This run uses the ASAP7 PDK with modified .lib files. The gates' delay, capacitance and power values were changed, so the results differ from those of the original ASAP7. The other PDK files (.lef, .gds, wire RC) are unchanged.

--- src/rtl/arbiter_bus_controller_if.sv ---
// Shared memory port between the transaction controller (master) and the memory (slave).
interface arbiter_bus_controller_if #(
  parameter int ADDR_WIDTH = 32,
  parameter int DATA_WIDTH = 64
);
  logic                  mem_req;
  logic                  mem_wr;
  logic [ADDR_WIDTH-1:0] mem_addr;
  logic [DATA_WIDTH-1:0] mem_wr_data;
  logic                  mem_ack;
  logic [DATA_WIDTH-1:0] mem_rd_data;

  modport master (output mem_req, mem_wr, mem_addr, mem_wr_data,
                  input  mem_ack, mem_rd_data);
  modport slave  (input  mem_req, mem_wr, mem_addr, mem_wr_data,
                  output mem_ack, mem_rd_data);
endinterface

--- src/rtl/arbiter_bus_controller.sv ---
// Runs one shared-memory transaction per grant and holds the round-robin arbiter while busy.
// Optional request timeout abort enabled by defining ARB_TIMEOUT_EN.
module arbiter_bus_controller #(
  parameter int NUM_CLIENTS    = 8,
  parameter int ADDR_WIDTH     = 32,
  parameter int DATA_WIDTH     = 64,
  parameter int TIMEOUT_CYCLES = 256
) (
  input  logic                              clk,
  input  logic                              rst,
  input  logic [NUM_CLIENTS-1:0]            grants,
  input  logic [NUM_CLIENTS*ADDR_WIDTH-1:0] client_addr,
  input  logic [NUM_CLIENTS*DATA_WIDTH-1:0] client_wr_data,
  input  logic [NUM_CLIENTS-1:0]            client_wr_en,
  output logic                              hold,
  output logic                              busy,
  output logic [NUM_CLIENTS-1:0]            client_done,
  output logic [NUM_CLIENTS-1:0]            client_err,
  output logic [DATA_WIDTH-1:0]             client_rd_data,
  arbiter_bus_controller_if.master          mem
);
  localparam int IDXW = (NUM_CLIENTS > 1) ? $clog2(NUM_CLIENTS) : 1;

  typedef enum logic [1:0] {IDLE, REQ, RESP} state_t;

  state_t                state_q, state_d;
  logic [IDXW-1:0]       sel_idx, gidx;
  logic                  timeout;
  logic [ADDR_WIDTH-1:0] addr_arr [NUM_CLIENTS];
  logic [DATA_WIDTH-1:0] wdat_arr [NUM_CLIENTS];

  for (genvar i = 0; i < NUM_CLIENTS; i++) begin : g_client
    assign addr_arr[i] = client_addr[i*ADDR_WIDTH +: ADDR_WIDTH];
    assign wdat_arr[i] = client_wr_data[i*DATA_WIDTH +: DATA_WIDTH];
  end

  // Lowest set bit wins if the arbiter ever hands us more than one grant.
  always_comb begin
    gidx = '0;
    for (int i = NUM_CLIENTS-1; i >= 0; i--)
      if (grants[i]) gidx = IDXW'(i);
  end

  always_ff @(posedge clk) begin
    if (rst) state_q <= IDLE;
    else     state_q <= state_d;
  end

  always_comb begin
    state_d = state_q;
    case (state_q)
      IDLE:    if (|grants) state_d = REQ;
      REQ:     if (mem.mem_ack || timeout) state_d = RESP;
      RESP:    state_d = IDLE;
      default: state_d = IDLE;
    endcase
  end

  assign hold = (state_q != IDLE);
  assign busy = hold;

  always_ff @(posedge clk) begin
    if (rst) begin
      sel_idx         <= '0;
      mem.mem_req     <= 1'b0;
      mem.mem_wr      <= 1'b0;
      mem.mem_addr    <= '0;
      mem.mem_wr_data <= '0;
      client_rd_data  <= '0;
      client_done     <= '0;
    end else begin
      client_done <= '0;
      case (state_q)
        IDLE: if (|grants) begin
          sel_idx         <= gidx;
          mem.mem_addr    <= addr_arr[gidx];
          mem.mem_wr_data <= wdat_arr[gidx];
          mem.mem_wr      <= client_wr_en[gidx];
          mem.mem_req     <= 1'b1;
        end
        REQ: if (mem.mem_ack) begin
          // Write acks also return whatever the memory drives; the client ignores it.
          client_rd_data       <= mem.mem_rd_data;
          mem.mem_req          <= 1'b0;
          client_done[sel_idx] <= 1'b1;
        end else if (timeout) begin
          client_rd_data       <= '0;
          mem.mem_req          <= 1'b0;
          client_done[sel_idx] <= 1'b1;
        end
        default: ;
      endcase
    end
  end

`ifdef ARB_TIMEOUT_EN
  localparam int CNTW = $clog2(TIMEOUT_CYCLES+1);

  logic [CNTW-1:0] to_cnt;

  // Count holds the number of ack-less REQ cycles already completed.
  assign timeout = (state_q == REQ) && !mem.mem_ack &&
                   (to_cnt == CNTW'(TIMEOUT_CYCLES-1));

  always_ff @(posedge clk) begin
    if (rst) begin
      to_cnt     <= '0;
      client_err <= '0;
    end else begin
      client_err <= '0;
      if (state_q == IDLE)
        to_cnt <= '0;
      else if (state_q == REQ && !mem.mem_ack)
        to_cnt <= to_cnt + 1'b1;
      if (timeout)
        client_err[sel_idx] <= 1'b1;
    end
  end
`else
  logic unused_timeout_cfg;

  assign timeout            = 1'b0;
  assign client_err         = '0;
  assign unused_timeout_cfg = (TIMEOUT_CYCLES == 0);
`endif

endmodule

--- src/flat_wrapper.sv ---
// flat-port wrapper written by rule: the top's interface ports become plain ports
module arbiter_bus_controller_flat 
#(
  parameter int NUM_CLIENTS    = 8,
  parameter int ADDR_WIDTH     = 32,
  parameter int DATA_WIDTH     = 64,
  parameter int TIMEOUT_CYCLES = 256
)
  (clk, rst, grants, client_addr, client_wr_data, client_wr_en, hold, busy, client_done, client_err, client_rd_data, mem_mem_req, mem_mem_wr, mem_mem_addr, mem_mem_wr_data, mem_mem_ack, mem_mem_rd_data);
  arbiter_bus_controller_if #(.ADDR_WIDTH(ADDR_WIDTH), .DATA_WIDTH(DATA_WIDTH)) mem_i ();
  input  logic clk;
  input  logic rst;
  input  logic [NUM_CLIENTS-1:0] grants;
  input  logic [NUM_CLIENTS*ADDR_WIDTH-1:0] client_addr;
  input  logic [NUM_CLIENTS*DATA_WIDTH-1:0] client_wr_data;
  input  logic [NUM_CLIENTS-1:0] client_wr_en;
  output logic hold;
  output logic busy;
  output logic [NUM_CLIENTS-1:0] client_done;
  output logic [NUM_CLIENTS-1:0] client_err;
  output logic [DATA_WIDTH-1:0] client_rd_data;
  output wire logic [$bits(mem_i.mem_req)-1:0] mem_mem_req;
  output wire logic [$bits(mem_i.mem_wr)-1:0] mem_mem_wr;
  output wire logic [$bits(mem_i.mem_addr)-1:0] mem_mem_addr;
  output wire logic [$bits(mem_i.mem_wr_data)-1:0] mem_mem_wr_data;
  input wire logic [$bits(mem_i.mem_ack)-1:0] mem_mem_ack;
  input wire logic [$bits(mem_i.mem_rd_data)-1:0] mem_mem_rd_data;
  assign mem_mem_req = mem_i.mem_req;
  assign mem_mem_wr = mem_i.mem_wr;
  assign mem_mem_addr = mem_i.mem_addr;
  assign mem_mem_wr_data = mem_i.mem_wr_data;
  assign mem_i.mem_ack = mem_mem_ack;
  assign mem_i.mem_rd_data = mem_mem_rd_data;
  arbiter_bus_controller #(.NUM_CLIENTS(NUM_CLIENTS), .ADDR_WIDTH(ADDR_WIDTH), .DATA_WIDTH(DATA_WIDTH), .TIMEOUT_CYCLES(TIMEOUT_CYCLES)) u_core (.clk(clk), .rst(rst), .grants(grants), .client_addr(client_addr), .client_wr_data(client_wr_data), .client_wr_en(client_wr_en), .hold(hold), .busy(busy), .client_done(client_done), .client_err(client_err), .client_rd_data(client_rd_data), .mem(mem_i));
endmodule
--- config.mk ---
export PLATFORM = asap7
export DESIGN_NAME = arbiter_bus_controller_flat
export DESIGN_NICKNAME = d
export VERILOG_FILES = /design/src/rtl/arbiter_bus_controller_if.sv /design/src/rtl/arbiter_bus_controller.sv /design/src/flat_wrapper.sv
export SDC_FILE = /design/constraint.sdc
export NUM_CORES = 1
export LEC_CHECK = 0
export ABC_AREA = 1
export BC_NLDM_LIB_FILES = /design/modified/asap7sc7p5t_AO_RVT_FF_nldm_211120.lib /design/modified/asap7sc7p5t_INVBUF_RVT_FF_nldm_220122.lib /design/modified/asap7sc7p5t_OA_RVT_FF_nldm_211120.lib /design/modified/asap7sc7p5t_SIMPLE_RVT_FF_nldm_211120.lib /design/modified/asap7sc7p5t_SEQ_RVT_FF_nldm_220123.lib
export BUFFER_PORTS_ARGS = -buffer_cell BUFx2_ASAP7_75t_R
export CORE_AREA = 1.2 1.2 33.9 34.1
export CORNER = BC
export CTS_CLUSTER_DIAMETER = 30
export CTS_CLUSTER_SIZE = 12
export DETAILED_ROUTE_END_ITERATION = 10
export DIE_AREA = 0 0 35.1 35.3
export HOLD_SLACK_MARGIN = 5.0
export PLACE_DENSITY = 0.54
export SLEW_MARGIN = 0
export SYNTH_ARGS = -nofsm -noshare
export SYNTH_HDL_FRONTEND = slang
export SYNTH_SLANG_ARGS = --single-unit
--- constraint.sdc ---
# times in ps, capacitances in fF
create_clock -name clk -period 310 [get_ports clk]
set_clock_uncertainty 10 [all_clocks]
set_input_delay 62 -clock clk [delete_from_list [all_inputs] [get_ports clk]]
set_output_delay 62 -clock clk [all_outputs]
set_load 5 [all_outputs]
--- asap7_excerpts/config.mk ---
# Excerpt of asap7/config.mk
# The design's config.mk overrides what is set with ?=.
export DONT_USE_CELLS          = *x1p*_ASAP7* *xp*_ASAP7*
export DONT_USE_CELLS          += SDF* ICG*
export IO_PLACER_H             ?= M4
export IO_PLACER_V             ?= M5
export MIN_ROUTING_LAYER       ?= M2
export MIN_CLK_ROUTING_LAYER   ?= M4
export MAX_ROUTING_LAYER       ?= M7
--- asap7_excerpts/tech.lef ---
# Excerpt of asap7/lef/asap7_tech_1x_201209.lef
LAYER M2
  TYPE ROUTING ;
  DIRECTION HORIZONTAL ;
  WIDTH 0.018 ;
  PITCH 0.045 0.036 ;
END M2
LAYER M3
  TYPE ROUTING ;
  DIRECTION VERTICAL ;
  PITCH 0.036 ;
  WIDTH 0.018 ;
END M3
LAYER M4
  TYPE ROUTING ;
  DIRECTION HORIZONTAL ;
  PITCH 0.048 ;
  WIDTH 0.024 ;
END M4
LAYER M5
  TYPE ROUTING ;
  DIRECTION VERTICAL ;
  PITCH 0.048 ;
  WIDTH 0.024 ;
END M5
LAYER M6
  TYPE ROUTING ;
  DIRECTION HORIZONTAL ;
  PITCH 0.064 ;
  WIDTH 0.032 ;
END M6
LAYER M7
  TYPE ROUTING ;
  DIRECTION VERTICAL ;
  PITCH 0.064 ;
  WIDTH 0.032 ;
  TYPE ROUTING ;
  DIRECTION VERTICAL ;
END M7
# Excerpt of asap7/lef/asap7sc7p5t_28_R_1x_220121a.lef
SITE asap7sc7p5t
  CLASS CORE ;
  SIZE 0.054 BY 0.270 ;
END asap7sc7p5t
--- asap7_excerpts/setRC.tcl ---
# Excerpt of asap7/setRC.tcl
# Resistance in kohm and capacitance in fF, per um of wire. Final timing uses extracted values instead.
set_layer_rc -layer M2 -resistance 4.62311E-02 -capacitance 1.84542E-01
set_layer_rc -layer M3 -resistance 3.63251E-02 -capacitance 1.53955E-01
set_layer_rc -layer M4 -resistance 2.03083E-02 -capacitance 1.89434E-01
set_layer_rc -layer M5 -resistance 1.93005E-02 -capacitance 1.71593E-01
set_layer_rc -layer M6 -resistance 1.18619E-02 -capacitance 1.76146E-01
set_layer_rc -layer M7 -resistance 1.25311E-02 -capacitance 1.47030E-01
set_wire_rc -signal -resistance 3.23151E-02 -capacitance 1.73323E-01
set_wire_rc -clock -resistance 5.13971E-02 -capacitance 1.44549E-01
--- asap7_excerpts/modified/cells.lib ---
/* Modified .lib (not the original ASAP7 values) */
/* An excerpt, not the whole library; the values are the modified ones that the flow read. It holds,
   for a selection of cell families, the type with the most instances after synthesis (run 1). It
   also covers part of the worst setup path after synthesis (run 1). Some of that path's arcs have
   their delay table, with only the index points near the path's slews and loads. Where several
   tables fit an arc's edges, the slowest sets its delay; tables that set no delay on this path are
   left out. Further tables are examples, with their first few index points only. All files have the
   units and conditions of the first. Everything else is left out. */
/* /design/modified/asap7sc7p5t_AO_RVT_FF_nldm_211120.lib (modified) */
library (asap7sc7p5t_AO_RVT_FF_nldm_211120) {
  delay_model : table_lookup;
  capacitive_load_unit (1,ff);
  leakage_power_unit : "1pW";
  time_unit : "1ps";
  voltage_unit : "1V";
  nom_voltage : 0.77;
  lu_table_template (delay_template_7x7_x1) {
    variable_1 : input_net_transition;
    variable_2 : total_output_net_capacitance;
  }
  cell (AOI21x1_ASAP7_75t_R) {
    area : 0.11664;
    leakage_power () {
      value : 64.6341;
    }
    pin (Y) {
      direction : output;
      function : "(!A1 * !B) + (!A2 * !B)";
      max_capacitance : 23.04;
      timing () {
        related_pin : "A2";
        timing_sense : negative_unate;
        timing_type : combinational;
        cell_rise (delay_template_7x7_x1) {
          index_1 ("5, 10, 20");
          index_2 ("1.44, 2.88, 5.76");
          values ( \
            "11.6087, 16.1611, 25.154", \
            "13.1152, 17.6638, 26.6525", \
            "15.7011, 20.6184, 29.6959" \
          );
        }
      }
    }
    pin (A1) {
      direction : input;
      capacitance : 1.02903;
    }
    pin (A2) {
      direction : input;
      capacitance : 0.904509;
    }
    pin (B) {
      direction : input;
      capacitance : 1.03054;
    }
  }
}
/* /design/modified/asap7sc7p5t_INVBUF_RVT_FF_nldm_220122.lib (modified) */
library (asap7sc7p5t_INVBUF_RVT_FF_nldm_211120) {
  lu_table_template (delay_template_7x7_x1) {
    variable_1 : input_net_transition;
    variable_2 : total_output_net_capacitance;
  }
  cell (BUFx2_ASAP7_75t_R) {
    area : 0.0729;
    leakage_power () {
      value : 82.6297;
    }
    pin (Y) {
      direction : output;
      function : "A";
      max_capacitance : 92.16;
    }
    pin (A) {
      direction : input;
      capacitance : 0.628976;
    }
  }
  cell (BUFx3_ASAP7_75t_R) {
    area : 0.08748;
    pin (Y) {
      direction : output;
      function : "A";
      max_capacitance : 92.16;
      timing () {
        related_pin : "A";
        timing_sense : positive_unate;
        timing_type : combinational;
        cell_rise (delay_template_7x7_x1) {
          index_1 ("10, 20");
          index_2 ("2.88, 5.76, 11.52");
          values ( \
            "15.2209, 18.1943, 23.6606", \
            "18.0199, 21.0062, 26.4283" \
          );
        }
      }
    }
    pin (A) {
      direction : input;
      capacitance : 0.755929;
    }
  }
  cell (INVx1_ASAP7_75t_R) {
    area : 0.04374;
    leakage_power () {
      value : 33.5947;
    }
    pin (Y) {
      direction : output;
      function : "!A";
      max_capacitance : 46.08;
      timing () {
        related_pin : "A";
        timing_sense : negative_unate;
        timing_type : combinational;
        cell_rise (delay_template_7x7_x1) {
          index_1 ("5, 10");
          index_2 ("0.72, 1.44, 2.88");
          values ( \
            "5.25102, 7.24765, 11.1574", \
            "6.74533, 8.94786, 12.84" \
          );
        }
      }
    }
    pin (A) {
      direction : input;
      capacitance : 0.560647;
    }
  }
}
/* /design/modified/asap7sc7p5t_OA_RVT_FF_nldm_211120.lib (modified) */
library (asap7sc7p5t_OA_RVT_FF_nldm_211120) {
  lu_table_template (delay_template_7x7_x1) {
    variable_1 : input_net_transition;
    variable_2 : total_output_net_capacitance;
  }
  power_lut_template (power_template_7x7_x1) {
    variable_1 : input_transition_time;
    variable_2 : total_output_net_capacitance;
  }
  cell (OAI21x1_ASAP7_75t_R) {
    area : 0.11664;
    leakage_power () {
      value : 127.289;
    }
    pin (Y) {
      direction : output;
      function : "(!A1 * !A2) + (!B)";
      max_capacitance : 46.08;
      timing () {
        related_pin : "A2";
        timing_sense : negative_unate;
        timing_type : combinational;
        cell_fall (delay_template_7x7_x1) {
          index_1 ("20, 40");
          index_2 ("0.72, 1.44");
          values ( \
            "8.03094, 9.74803", \
            "9.76166, 11.8828" \
          );
        }
      }
      timing () {
        related_pin : "B";
        timing_sense : negative_unate;
        timing_type : combinational;
        when : "(!A1 * A2)";
        cell_fall (delay_template_7x7_x1) {
          index_1 ("5, 10");
          index_2 ("0.72, 1.44");
          values ( \
            "6.15843, 7.63001", \
            "7.47275, 8.99256" \
          );
        }
      }
      internal_power () {
        related_pin : "B";
        when : "(!A1 * A2)";
        rise_power (power_template_7x7_x1) {
          index_1 ("5, 10");
          index_2 ("0.72, 1.44");
          values ( \
            "0.488681, 0.49813", \
            "0.47736, 0.483062" \
          );
        }
      }
    }
    pin (A1) {
      direction : input;
      capacitance : 1.0905;
    }
    pin (A2) {
      direction : input;
      capacitance : 0.94945;
    }
    pin (B) {
      direction : input;
      capacitance : 1.21342;
    }
  }
}
/* /design/modified/asap7sc7p5t_SIMPLE_RVT_FF_nldm_211120.lib (modified) */
library (asap7sc7p5t_SIMPLE_RVT_FF_nldm_250407) {
  lu_table_template (delay_template_7x7) {
    variable_1 : input_net_transition;
    variable_2 : total_output_net_capacitance;
  }
  power_lut_template (power_template_7x7) {
    variable_1 : input_transition_time;
    variable_2 : total_output_net_capacitance;
  }
  cell (AND3x1_ASAP7_75t_R) {
    area : 0.08748;
    cell_leakage_power : 92.8545;
    leakage_power () {
      value : 92.8545;
    }
    pin (Y) {
      direction : output;
      function : "(A * B * C)";
      max_capacitance : 46.08;
      timing () {
        related_pin : "A";
        timing_sense : positive_unate;
        timing_type : combinational;
        cell_rise (delay_template_7x7) {
          index_1 ("5, 10");
          index_2 ("0.72, 1.44");
          values ( \
            "18.4396, 21.4365", \
            "19.9096, 22.8898" \
          );
        }
      }
    }
    pin (A) {
      direction : input;
      capacitance : 0.725187;
    }
    pin (B) {
      direction : input;
      capacitance : 0.679816;
    }
    pin (C) {
      direction : input;
      capacitance : 0.716413;
    }
  }
  cell (NAND2x1_ASAP7_75t_R) {
    area : 0.08748;
    cell_leakage_power : 101.502;
    leakage_power () {
      value : 101.502;
    }
    pin (Y) {
      direction : output;
      function : "(!A) + (!B)";
      max_capacitance : 46.08;
      timing () {
        related_pin : "A";
        timing_sense : negative_unate;
        timing_type : combinational;
        cell_rise (delay_template_7x7) {
          index_1 ("5, 10, 20");
          index_2 ("0.72, 1.44, 2.88");
          values ( \
            "8.91818, 11.2208, 15.6967", \
            "10.8031, 13.1194, 17.6258", \
            "14.1384, 16.8945, 21.5786" \
          );
        }
      }
    }
    pin (A) {
      direction : input;
      capacitance : 1.26241;
    }
    pin (B) {
      direction : input;
      capacitance : 1.26424;
    }
  }
  cell (NOR2x1_ASAP7_75t_R) {
    area : 0.08748;
    cell_leakage_power : 58.7173;
    leakage_power () {
      value : 58.7173;
    }
    pin (Y) {
      direction : output;
      function : "(!A * !B)";
      max_capacitance : 46.08;
      timing () {
        related_pin : "B";
        timing_sense : negative_unate;
        timing_type : combinational;
        cell_rise (delay_template_7x7) {
          index_1 ("5, 10, 20");
          index_2 ("0.72, 1.44");
          values ( \
            "4.65897, 6.1896", \
            "5.73358, 7.35548", \
            "7.11263, 9.28395" \
          );
        }
        cell_fall (delay_template_7x7) {
          index_1 ("5, 10, 20, 40");
          index_2 ("0.72, 1.44, 2.88");
          values ( \
            "4.49638, 5.91862, 8.62758", \
            "5.53312, 7.07641, 9.81178", \
            "6.87203, 8.91267, 12.176", \
            "8.67064, 11.3232, 15.6058" \
          );
        }
      }
      internal_power () {
        related_pin : "B";
        rise_power (power_template_7x7) {
          index_1 ("5, 10, 20");
          index_2 ("0.72, 1.44");
          values ( \
            "0.489533, 0.500846", \
            "0.476955, 0.486336", \
            "0.474732, 0.479492" \
          );
        }
      }
    }
    pin (A) {
      direction : input;
      capacitance : 1.02407;
    }
    pin (B) {
      direction : input;
      capacitance : 1.03794;
    }
  }
  cell (TIELOx1_ASAP7_75t_R) {
    area : 0.04374;
    cell_leakage_power : 1.07552;
    leakage_power () {
      value : 1.07552;
    }
    pin (L) {
      direction : output;
      function : "0";
    }
  }
}
/* /design/modified/asap7sc7p5t_SEQ_RVT_FF_nldm_220123.lib (modified) */
library (asap7sc7p5t_SEQ_RVT_FF_nldm_220123) {
  lu_table_template (delay_template_7x7) {
    variable_1 : input_net_transition;
    variable_2 : total_output_net_capacitance;
  }
  power_lut_template (passive_power_template_7x1) {
    variable_1 : input_transition_time;
  }
  cell (DFFHQNx1_ASAP7_75t_R) {
    area : 0.2916;
    leakage_power () {
      value : 170.289;
    }
    pin (QN) {
      direction : output;
      function : "IQN";
      max_capacitance : 46.08;
      timing () {
        related_pin : "CLK";
        timing_sense : non_unate;
        timing_type : rising_edge;
        cell_rise (delay_template_7x7) {
          index_1 ("5, 10, 20");
          index_2 ("0.72, 1.44");
          values ( \
            "36.1177, 39.6822", \
            "37.8007, 41.3227", \
            "40.5441, 44.1108" \
          );
        }
      }
    }
    pin (CLK) {
      direction : input;
      capacitance : 0.459369;
      internal_power () {
        when : "(!D * !QN)";
        fall_power (passive_power_template_7x1) {
          index_1 ("5, 10");
          values ( \
            "0.82483, 0.818172" \
          );
        }
      }
    }
    pin (D) {
      direction : input;
      capacitance : 0.546788;
    }
    ff (IQN,IQNN) {
      clocked_on : "CLK";
      next_state : "!D";
    }
  }
}
(results with the modified .lib)
* Cells and area after synthesis (run 1), for the excerpt's cell types
** Cells by type
- NOR2x1 :: number 1039, total area 90.892 sq um
- OAI21x1 :: number 294, total area 34.292 sq um
- INVx1 :: number 187, total area 8.179 sq um
- DFFHQNx1 :: number 175, total area 51.030 sq um
- BUFx2 :: number 140, total area 10.206 sq um
- NAND2x1 :: number 99, total area 8.661 sq um
- AOI21x1 :: number 98, total area 11.431 sq um
- BUFx3 :: number 28, total area 2.449 sq um
- AND3x1 :: number 14, total area 1.225 sq um
- TIELOx1 :: number 1, total area 0.044 sq um
- types not in the excerpt (8) :: number 444, total area 57.664 sq um
- total :: number 2519, total area 276.072 sq um

* Worst setup path after synthesis (run 1), arc by arc
No wires, ideal clock.
** Start of the path
- Path kind :: input port to flip-flop
- Arrival at the input port :: 62.0 ps
** Arcs
- INVx1 :: arc A to Y, edges fall to rise, input transition 0.0 ps, load capacitance 1.21 fF, cell delay 5.0 ps
- OAI21x1 :: arc B to Y, edges rise to fall, input transition 8.2 ps, load capacitance 0.90 fF, cell delay 7.4 ps
- AOI21x1 :: arc A2 to Y, edges fall to rise, input transition 8.9 ps, load capacitance 1.99 fF, cell delay 14.5 ps
- NOR2x1 :: arc B to Y, edges rise to fall, input transition 21.1 ps, load capacitance 1.99 fF, cell delay 10.3 ps
- OAI21x1 :: arc A2 to Y, edges fall to rise, input transition 11.8 ps, load capacitance 1.45 fF, cell delay 10.7 ps
- BUFx6f :: arc A to Y, edges rise to rise, input transition 14.4 ps, load capacitance 12.35 fF, cell delay 19.4 ps
- BUFx12f :: arc A to Y, edges rise to rise, input transition 16.3 ps, load capacitance 11.45 fF, cell delay 17.2 ps
- BUFx3 :: arc A to Y, edges rise to rise, input transition 10.9 ps, load capacitance 9.48 fF, cell delay 22.0 ps
- OAI21x1 :: arc A2 to Y, edges rise to fall, input transition 22.6 ps, load capacitance 1.04 fF, cell delay 9.0 ps
- NOR2x1 :: arc B to Y, edges fall to rise, input transition 15.3 ps, load capacitance 0.99 fF, cell delay 7.2 ps
- NOR2x1 :: arc A to Y, edges rise to fall, input transition 9.2 ps, load capacitance 0.95 fF, cell delay 6.9 ps
- OAI21x1 :: arc A2 to Y, edges fall to rise, input transition 7.6 ps, load capacitance 1.04 fF, cell delay 8.7 ps
- NOR2x1 :: arc B to Y, edges rise to fall, input transition 16.7 ps, load capacitance 1.04 fF, cell delay 7.3 ps
- NOR2x1 :: arc B to Y, edges fall to rise, input transition 7.8 ps, load capacitance 0.55 fF, cell delay 4.9 ps
** End of the path
- Arrival :: 212.4 ps
- Required time :: 283.7 ps
- Slack :: 71.4 ps

(results with the modified .lib)
==> results.yml, run 1 <==
routing:
  vias: 27100
  antenna_left: 0
  wirelength_um: 11800
  viasPerCell: 6.51
  firstDrtPassIters: 4
  drc_errors: 0
  drtIter0Drc: 200
  wl_per_cell_um: 2.83
yosys:
  ys_ff_latch: 175
  seq_area_frac_synth_pct: 18.5
  ys_warn_count: 1
  yosysTopAreaCell: "NOR2x1"
  synth_cell_types: 18
  avgSynthCellArea_um2: 0.110
  synth_top_area_share_pct: 32.9
  postSynthCellCount: 2519
  synthTopCellsByArea: "NOR2x1 (33%), DFFHQNx1 (18%), OAI21x1 (12%)"
  synth_area_um2: 276
timing:
  rsz0062_at_grt: "false"
  final_max_slew_viol_count: 0
  worst_slack_ps: 16.9
  max_freq_mhz: 3410
  hold_viol_final: 0
  period_share_pct: 94.6
  tightest_slew_ps: 233
  max_slew_margin_pct: 27.3
  finalCriticalPeriod_ps: 293
  whs_ps: 8.98
  setup_tns_ps: 0
  setup_violations: 0
global_routing:
  grt_use_total_pct: 11.0
  grt_pass1_wl_um: 16200
  grt_pass1_vias: 25300
  grt_max_degree: 78
  use_m2_pct: 23.1
  m3_usage_pct: 19.3
  grtUsagem4_pct: 6.00
  busiest_layer: "M2"
  overflow: 0
floorplanning:
  initial_utilization_pct: 25.9
  core_area_mm2: 0.00107
  chipHeight_um: 35.3
  fp.dieW_um: 35.1
  rows: 121
  dieArea_mm2: 0.00124
  io_pins: 1031
status:
  status: "finished clean"
cells_and_area:
  fill_cells: 5605
  seq_area_um2: 51.0
  drive_gt1_share_pct: 45.5
  final_nets: 4702
  final_core_util_pct: 36.9
  area_growth_pct: 42.4
  multi_input_area_um2: 199
  n_antenna_cell: 0
min_path:
  hp-class: "in -> reg"
cts:
  htreeDepth: 4
  cts_buffer_depth: 2
  ctsRootBufferMaster: "BUFx8"
  clkLatencyLatePin_ps: 78
  clkSinkCount: 175
  cts_buffers: 17
  cts_tree: "built"
  clk_pin_slew_ps: 14
setup_path:
  worst_ep_arrival_time_ps: 341
  cp.required_ps: 358
  crit_type: "in -> reg"
  critPathMaxFanout: 64
  start_kind: "input port"
  end_kind: "register"
power:
  ir_drop_mv: 9.98
  power_density_mw_per_mm2: 10700
  leakagePower_nw: 272
place:
  port_buffers: 1022
  dp_hpwl_um: 9870
  dp_slack_ps: 19.8
  gp_congestion: 0.599
run:
  max_cap_violations: 0
==> final cells by class <==
class / instances / share of cell area (%)
Tap cell: 303 / 2.25
Clock buffer: 18 / 1.39
Clock inverter: 14 / 0.827
Sequential cell: 175 / 13.0
Tie cell: 8 / 0.0890
Timing Repair Buffer: 1516 / 29.8
Multi-Input combinational cell: 1945 / 50.6
Inverter: 188 / 2.11
==> cell usage after synthesis <==
cell type,n
INVx1,187
OA21x2,203
DFFHQNx1,175
BUFx6f,8
BUFx4f,32
OAI21x1,294
BUFx12f,2
INVx2,1
NOR3x1,194
AND2x2,2
BUFx2,140
TIELOx1,1
AOI21x1,98
NAND2x1,99
AO21x1,2
BUFx3,28
NOR2x1,1039
AND3x1,14
==> worst max-delay path, cell delays in order <==
cell and delay, ps:
BUFx2 13, INVx1 8, OAI21x1 8, AOI21x1 16
NOR2x1 11, OAI21x1 16, BUFx6f 21, BUFx24 25
NOR2x1 22, NOR3x1 10, BUFx2 16, NOR2x1 5
BUFx2 14, NOR2x1 6, NOR2x1 6, BUFx2 14
NOR2x1 5
==> state kept, by name, summed over array words and instances (netlist names) <==
| signal | flops |
|---|---|
| u_core.mem.mem_req | 1 |
| u_core.mem.mem_wr | 1 |
| u_core.client_done | 8 |
| u_core.mem.mem_addr | 32 |
| u_core.mem.mem_wr_data | 64 |
| u_core.client_rd_data | 64 |
| u_core.state_q | 2 |
| u_core.sel_idx | 3 |
==> power breakdown <==
group / total (W) / internal (W) / leakage, nW / switching (W)
combinational: 0.00193 / 0.000900 / 232 / 0.00103
sequential: 0.00111 / 0.00109 / 32.1 / 0.0000198
clock: 0.00117 / 0.000708 / 7.12 / 0.000458
==> what timing repair did <==
item,4_1_cts,5_1_grt
setup buffers,0,0
endpoints found under the hold margin,98,40
hold buffers,246,118
gates resized for setup,0,0
==> cells by family (layout without fill, tap and decap cells) <==
group	Yosys count	in the layout	synth area share (%)
AO/OA/AOI/OAI	597	597	24.1
buffers and inverters	398	1736	9.53
flip-flops	175	175	18.5
other	1	8	0.0158
AND/OR/NAND/NOR	1348	1348	47.8
==> stage by stage <==
stage | cells | power, W | area [um^2]
finish | 4167 | 0.00421 | 393
global route | 4167 | 0.00435 | 393
CTS | 4049 | 0.00415 | 384
detailed placement | 3771 | 0.00289 | 358
global placement | 3771 | 0.00288 | 358
floorplan | 2526 | 0.00228 | 276
==> final timing paths <==
check | start | to | slack [ps] | depth (start not counted)
setup reg to reg | u_core.state_q[1]$_SDFFE_PP0P_ | u_core.mem.mem_wr_data[48]$_SDFFE_PP0P_ | 46 | 10
hold / removal | client_wr_en[4] | u_core.mem.mem_wr$_SDFFE_PP0P_ | 9 | 7
hold reg to reg | u_core.sel_idx[2]$_SDFFE_PP0P_ | u_core.client_done[3]$_SDFF_PP0_ | 35 | 1
setup / recovery | grants[5] | u_core.mem.mem_addr[14]$_SDFFE_PP0P_ | 17 | 17
==> cell usage in the layout, fill, tap and decap left out, drive strengths merged <==
cell,instances
BUF,1534
NOR2,1039
OAI21,294
OA21,203
INV,195
NOR3,194
DFFHQN,175
NAND2,99
AOI21,98
AND3,14
TIELO,8
CKINVDC,7
AO21,2
AND2,2
==> metal layers <==
metal | part of all wire (%) | vias up | wire length, um
M7 | 0 | - | 0
M3 | 41 | 1859 | 4890
M4 | 13 | 666 | 1480
M5 | 10 | 0 | 1190
M6 | 0 | 0 | 0
M2 | 36 | 14000 | 4230
M1 | - | 10600 | -
No activity file was read; power rests on OpenSTA's default activity.
==> run 2: changes to the inputs <==
Settings changed: BUFFER_PORTS_ARGS -buffer_cell BUFx2_ASAP7_75t_R to -buffer_cell BUFx4_ASAP7_75t_R, CTS_CLUSTER_SIZE 12 to 25.
(results with the modified .lib)
==> run 2 against run 1 <==
Against the previous run:
- sequential power about the same
- power increased by 3.1%
- first-iteration DRC count increased by 36%
- largest cell class unchanged
- critical path type is now reg -> out
- worst setup slack improved by 27 ps
- non-clock buffer count down 228
==> results.yml, run 2 (synthesized netlist as in run 1, its figures left out) <==
routing:
  drtIter0Drc: 271
  drc_errors: 0
  viasPerCell: 6.67
  wirelength_um: 12600
  vias: 26300
  wl_per_cell_um: 3.19
  firstDrtPassIters: 4
  antenna_left: 0
floorplanning:
  core_area_mm2: 0.00107
  dieArea_mm2: 0.00124
  fp.dieW_um: 35.1
  initial_utilization_pct: 25.9
  chipHeight_um: 35.3
  rows: 121
  io_pins: 1031
place:
  gp_congestion: 0.607
  post-place-cells: 3787
  port_buffers: 1022
  dp_hpwl_um: 10600
  dp_slack_ps: 15.0
timing:
  final_max_slew_viol_count: 0
  hold_viol_final: 0
  whs_ps: 13.9
  worst_slack_ps: 43.9
  finalCriticalPeriod_ps: 266
  tightest_slew_ps: 232
  period_share_pct: 85.8
  max_slew_margin_pct: 27.5
  rsz0062_at_grt: "false"
  setup_tns_ps: 0
  setup_violations: 0
  max_freq_mhz: 3760
global_routing:
  grt_pass1_vias: 24700
  grt_use_total_pct: 11.8
  overflow: 0
  grt_max_degree: 67
  grt_pass1_wl_um: 17000
cells_and_area:
  final_core_util_pct: 38.2
  n_antenna_cell: 0
  instances_no_fill: 3939
  reg_top3: "u_core.client_rd_data x64, u_core.mem.mem_wr_data x64, u_core.mem.mem_addr x32"
  final_nets: 4474
  layout_commonest_cell: "NOR2x1"
  area_growth_pct: 47.5
  layout_common_cells: "NOR2x1 (1,038), BUFx4 (1,022), OAI21x1 (294), OA21x2 (203), NOR3x1 (194)"
  drive_gt1_share_pct: 42.1
setup_path:
  crit_type: "reg -> out"
  worst_ep_arrival_time_ps: 194
  start_kind: "register"
  end_kind: "output port"
  crit_chain: "AND2x2, INVx1, BUFx4"
  slowest_delay_ps: 43
  cp.required_ps: 238
  crit_slowest_cell: "DFFHQNx1"
  path_delay_family: "buffers and inverters"
  critPathMaxFanout: 4
  cp_num_buf_inv: 2
cts:
  clk_pin_slew_ps: 14
  clkLatencyLatePin_ps: 69
  cts_tree: "built"
  htreeDepth: 4
  cts_buffers: 17
  clkSinkCount: 175
  post_cts_resized: 0
  cts_buffer_depth: 2
  ctsRootBufferMaster: "BUFx8"
power:
  power_density_mw_per_mm2: 10700
  ir_drop_mv: 8.38
  leakagePower_nw: 294
status:
  status: "finished clean"
run:
  max_cap_violations: 0
min_path:
  hp-class: "in -> reg"
[run 2: cell count changes in the layout (fill, tap and decap cells not counted), moves of 2 or more]
cell,change
BUFx2,-1265
BUFx3,+8
BUFx4,+1022
BUFx6f,+9
CKINVDCx10,-4
CKINVDCx5p33,+4
CKINVDCx8,+2
INVx8,-2
[run 2: what timing repair did]
item                                   in CTS  in global routing
setup buffers                               0                  0
hold buffers                              120                  0
endpoints found under the hold margin      74                  0
[run 2: final cells by class]
class | count | area, um^2
clock buffer | 21 | 6.09
tie | 8 | 0.350
sequential | 175 | 51.0
fill | 5582 | 658
timing repair buffer | 1288 | 131
clock inverter | 11 | 3.02
multi-input combinational | 1945 | 199
inverter | 188 | 8.30
tap | 303 | 8.84
[run 2: metal layers]
metal  track usage, %  share of wire, %  wire length (um)
M2               25.1                38              4730
M3               19.7                39              4950
M4               6.30                12              1460
M5               7.76                11              1420
M6                  0                 0                 0
M7                  0                 0                 0
[run 2: report_power, final]
group,switching (W),internal (W),total (W)
Combinational,0.00100,0.00103,0.00203
Sequential,0.0000196,0.00109,0.00111
Clock,0.000452,0.000742,0.00119
Total,0.00147,0.00286,0.00434
[run 2: stage by stage]
stage                     total power, W  area, um^2
after global routing             0.00447         407
final                            0.00434         407
after detailed placement         0.00314         389
after floorplan                  0.00228         276
after CTS                        0.00438         407
after global placement           0.00314         389
[run 2: worst paths after layout]
path | start | endpoint | slack, ps | cells past startpoint
max | u_core.state_q[1]$_SDFFE_PP0P_ | hold | 44 | 3
min | client_wr_data[56] | u_core.mem.mem_wr_data[56]$_SDFFE_PP0P_ | 14 | 7
max reg2reg | u_core.state_q[1]$_SDFFE_PP0P_ | u_core.mem.mem_addr[6]$_SDFFE_PP0P_ | 56 | 9
min reg2reg | u_core.sel_idx[1]$_SDFFE_PP0P_ | u_core.client_done[4]$_SDFF_PP0_ | 38 | 1
[run 2: worst reg2reg max path: cells and delay by family, from the launching register on]
kind | cells | stage delay [ps]
AO/OA/AOI/OAI | 1 | 8
buffers and inverters | 3 | 97
flip-flops | 1 | 43
AND/OR/NAND/NOR | 5 | 80
==> run 3: changes to the inputs <==
Settings changed: BUFFER_PORTS_ARGS -buffer_cell BUFx4_ASAP7_75t_R to default, CORE_AREA 1.2 1.2 33.9 34.1 to 1.2 1.2 34 34.2, DIE_AREA 0 0 35.1 35.3 to 0 0 35.2 35.4, DONT_BUFFER_PORTS from default to 1, PLACE_DENSITY 0.54 to 0.45.
(results with the modified .lib)
==> run 3 against run 2 <==
Against the previous run:
- sequential cell count stayed put
- worst hold slack got worse by 5.4 ps
- power down 7.6%
- clock-buffer cell count down 2
- global-route usage is 1.2 points lower
- utilization is 6.4 points lower
- non-clock buffer count is 474 lower
- via count fell by 6.6%
- wire length is 8.3% lower
- first-iteration DRC count down 6.3%
- die area rose by 0.57%
- final cell count decreased by 12%
- largest cell class unchanged
==> results.yml, run 3 (synthesized netlist as in run 1, its figures left out) <==
status:
  status: "finished clean"
cells_and_area:
  drive_gt1_share_pct: 33.4
  seq_area_um2: 51.0
  area_growth_pct: 23.2
  stdcell_area_um2: 340
  fill_cells: 5132
  layout_common_cells: "NOR2x1 (1,038), BUFx2 (697), OAI21x1 (294), OA21x2 (203), NOR3x1 (194)"
  multi_input_area_um2: 199
  n_antenna_cell: 0
  final_nets: 4000
  layout_commonest_cell: "NOR2x1"
  reg_top3: "u_core.client_rd_data x64, u_core.mem.mem_wr_data x64, u_core.mem.mem_addr x32"
setup_path:
  end_kind: "register"
  crit_slowest_cell: "BUFx3"
  crit_chain: "INVx1, OAI21x1, AOI21x1, NOR2x1, NOR2x1, NOR2x2, BUFx3, NOR2x1, BUFx2, NOR2x1, BUFx2, NOR2x1, BUFx2, OAI21x1, BUFx2, NOR2x1, BUFx2, NOR2x1, BUFx2"
  critPathMaxFanout: 35
  critPathLaunch: "grants[7]"
  worst_ep_arrival_time_ps: 343
  cp.required_ps: 365
  cp_num_buf_inv: 8
  start_kind: "input port"
  path_delay_family: "buffers and inverters"
  r2r-start: "u_core.state_q[1]$_SDFFE_PP0P_"
  critPathMostFrequentCell: "NOR2x1"
  slowest_delay_ps: 41
  crit_type: "in -> reg"
cts:
  ctsRootBufferMaster: "BUFx8"
  clkLatencyLatePin_ps: 64
  clkSinkCount: 175
  cts_setup_buffers: 0
  cts_buffers: 17
  clk_pin_slew_ps: 12
  cts_tree: "built"
  cts_buffer_depth: 2
  htreeDepth: 4
routing:
  vias: 24500
  wl_per_cell_um: 3.32
  drc_errors: 0
  firstDrtPassIters: 4
  antenna_left: 0
  viasPerCell: 7.08
  drtIter0Drc: 254
  wirelength_um: 11500
min_path:
  hp-class: "in -> reg"
  min_from: "client_wr_en[2]"
floorplanning:
  fp.dieW_um: 35.2
  initial_utilization_pct: 25.8
  io_pins: 1031
  core_area_mm2: 0.00107
  chipHeight_um: 35.4
  dieArea_mm2: 0.00125
  rows: 121
power:
  p_sw_w: 0.00143
  swShare_pct: 35.7
  power_density_mw_per_mm2: 11800
  p_total_w: 0.00401
  clkPwrFrac_pct: 29.6
  comb_power_share_pct: 42.6
  seqPwrFrac_pct: 27.8
  p_int_w: 0.00258
  ir_drop_mv: 10.7
  leakagePower_nw: 240
timing:
  finalCriticalPeriod_ps: 287
  tightest_slew_ps: 201
  max_freq_mhz: 3480
  whs_ps: 8.47
  hold_viol_final: 0
  rsz0062_at_grt: "false"
  setup_violations: 0
  final_max_slew_viol_count: 0
  period_share_pct: 92.7
  max_slew_margin_pct: 37.3
  setup_tns_ps: 0
place:
  port_buffers: 0
  placed_area_um2: 280
  gp_congestion: 0.625
  dp_hpwl_um: 9330
global_routing:
  grt_pass1_vias: 22900
  overflow: 0
  grt_use_total_pct: 10.6
  grt_pass1_wl_um: 15600
  grt_max_degree: 72
run:
  max_cap_violations: 0
run 3: cell types whose count changed in the layout (fill, tap and decap cells not counted), sizes merged:
| cell | previous run | this run |
|---|---|---|
| INV | 191 | 193 |
| BUF | 1309 | 833 |
run 3: repair_timing:
item,4_1_cts,5_1_grt
gates resized for setup,0,0
hold endpoints to repair,162,90
hold buffers,554,143
run 3: stage by stage:
stage               setup slack (ps)  utilization [%]  std cells
detailed placement              22.1             26.2       2736
finish                          22.5             31.8       3465
floorplan                       71.4                -       2526
global route                    23.5             31.8       3465
global placement                16.5             26.2       2736
CTS                             43.4             30.8       3322
run 3: area by class of cell:
class | instances | share of cell area [%]
multi-input combinational | 1945 | 58.4
timing repair buffer | 814 | 18.7
sequential | 175 | 15.0
tap | 303 | 2.60
inverter | 188 | 2.44
clock buffer | 19 | 1.71
clock inverter | 13 | 0.973
tie | 8 | 0.103
run 3: layer usage:
layer	part of all wire [%]	routed length, um	GRT usage (%)
M7	0	0	0
M6	0.34	39	0.291
M5	10	1160	6.68
M4	15	1770	7.42
M3	41	4730	18.3
M2	33	3810	20.6
run 3: worst register-to-register path: cells and delay by family, from the launching register on:
kind	cells	stage delay, ps
AOI/OAI and AO/OA	1	10
buffers and inverters	6	124
DFF	1	45
and+or+nand+nor	5	93
run 3: worst paths after layout:
path	to	slack, ps	cells after the start
hold reg to reg	u_core.client_done[5]$_SDFF_PP0_	36	1
hold / removal	u_core.mem.mem_wr$_SDFFE_PP0P_	8	6
setup / recovery	u_core.mem.mem_wr_data[9]$_SDFFE_PP0P_	23	19
setup reg to reg	u_core.mem.mem_addr[25]$_SDFFE_PP0P_	38	12
run 3: power groups by stage:
stage / combinational (W) / sequential (W) / clock (W)
CTS: 0.00164 / 0.00111 / 0.00121
global placement: 0.00127 / 0.00114 / 0
detailed placement: 0.00128 / 0.00114 / 0
global route: 0.00178 / 0.00111 / 0.00124
finish: 0.00171 / 0.00111 / 0.00119
floorplan: 0.00114 / 0.00114 / 0
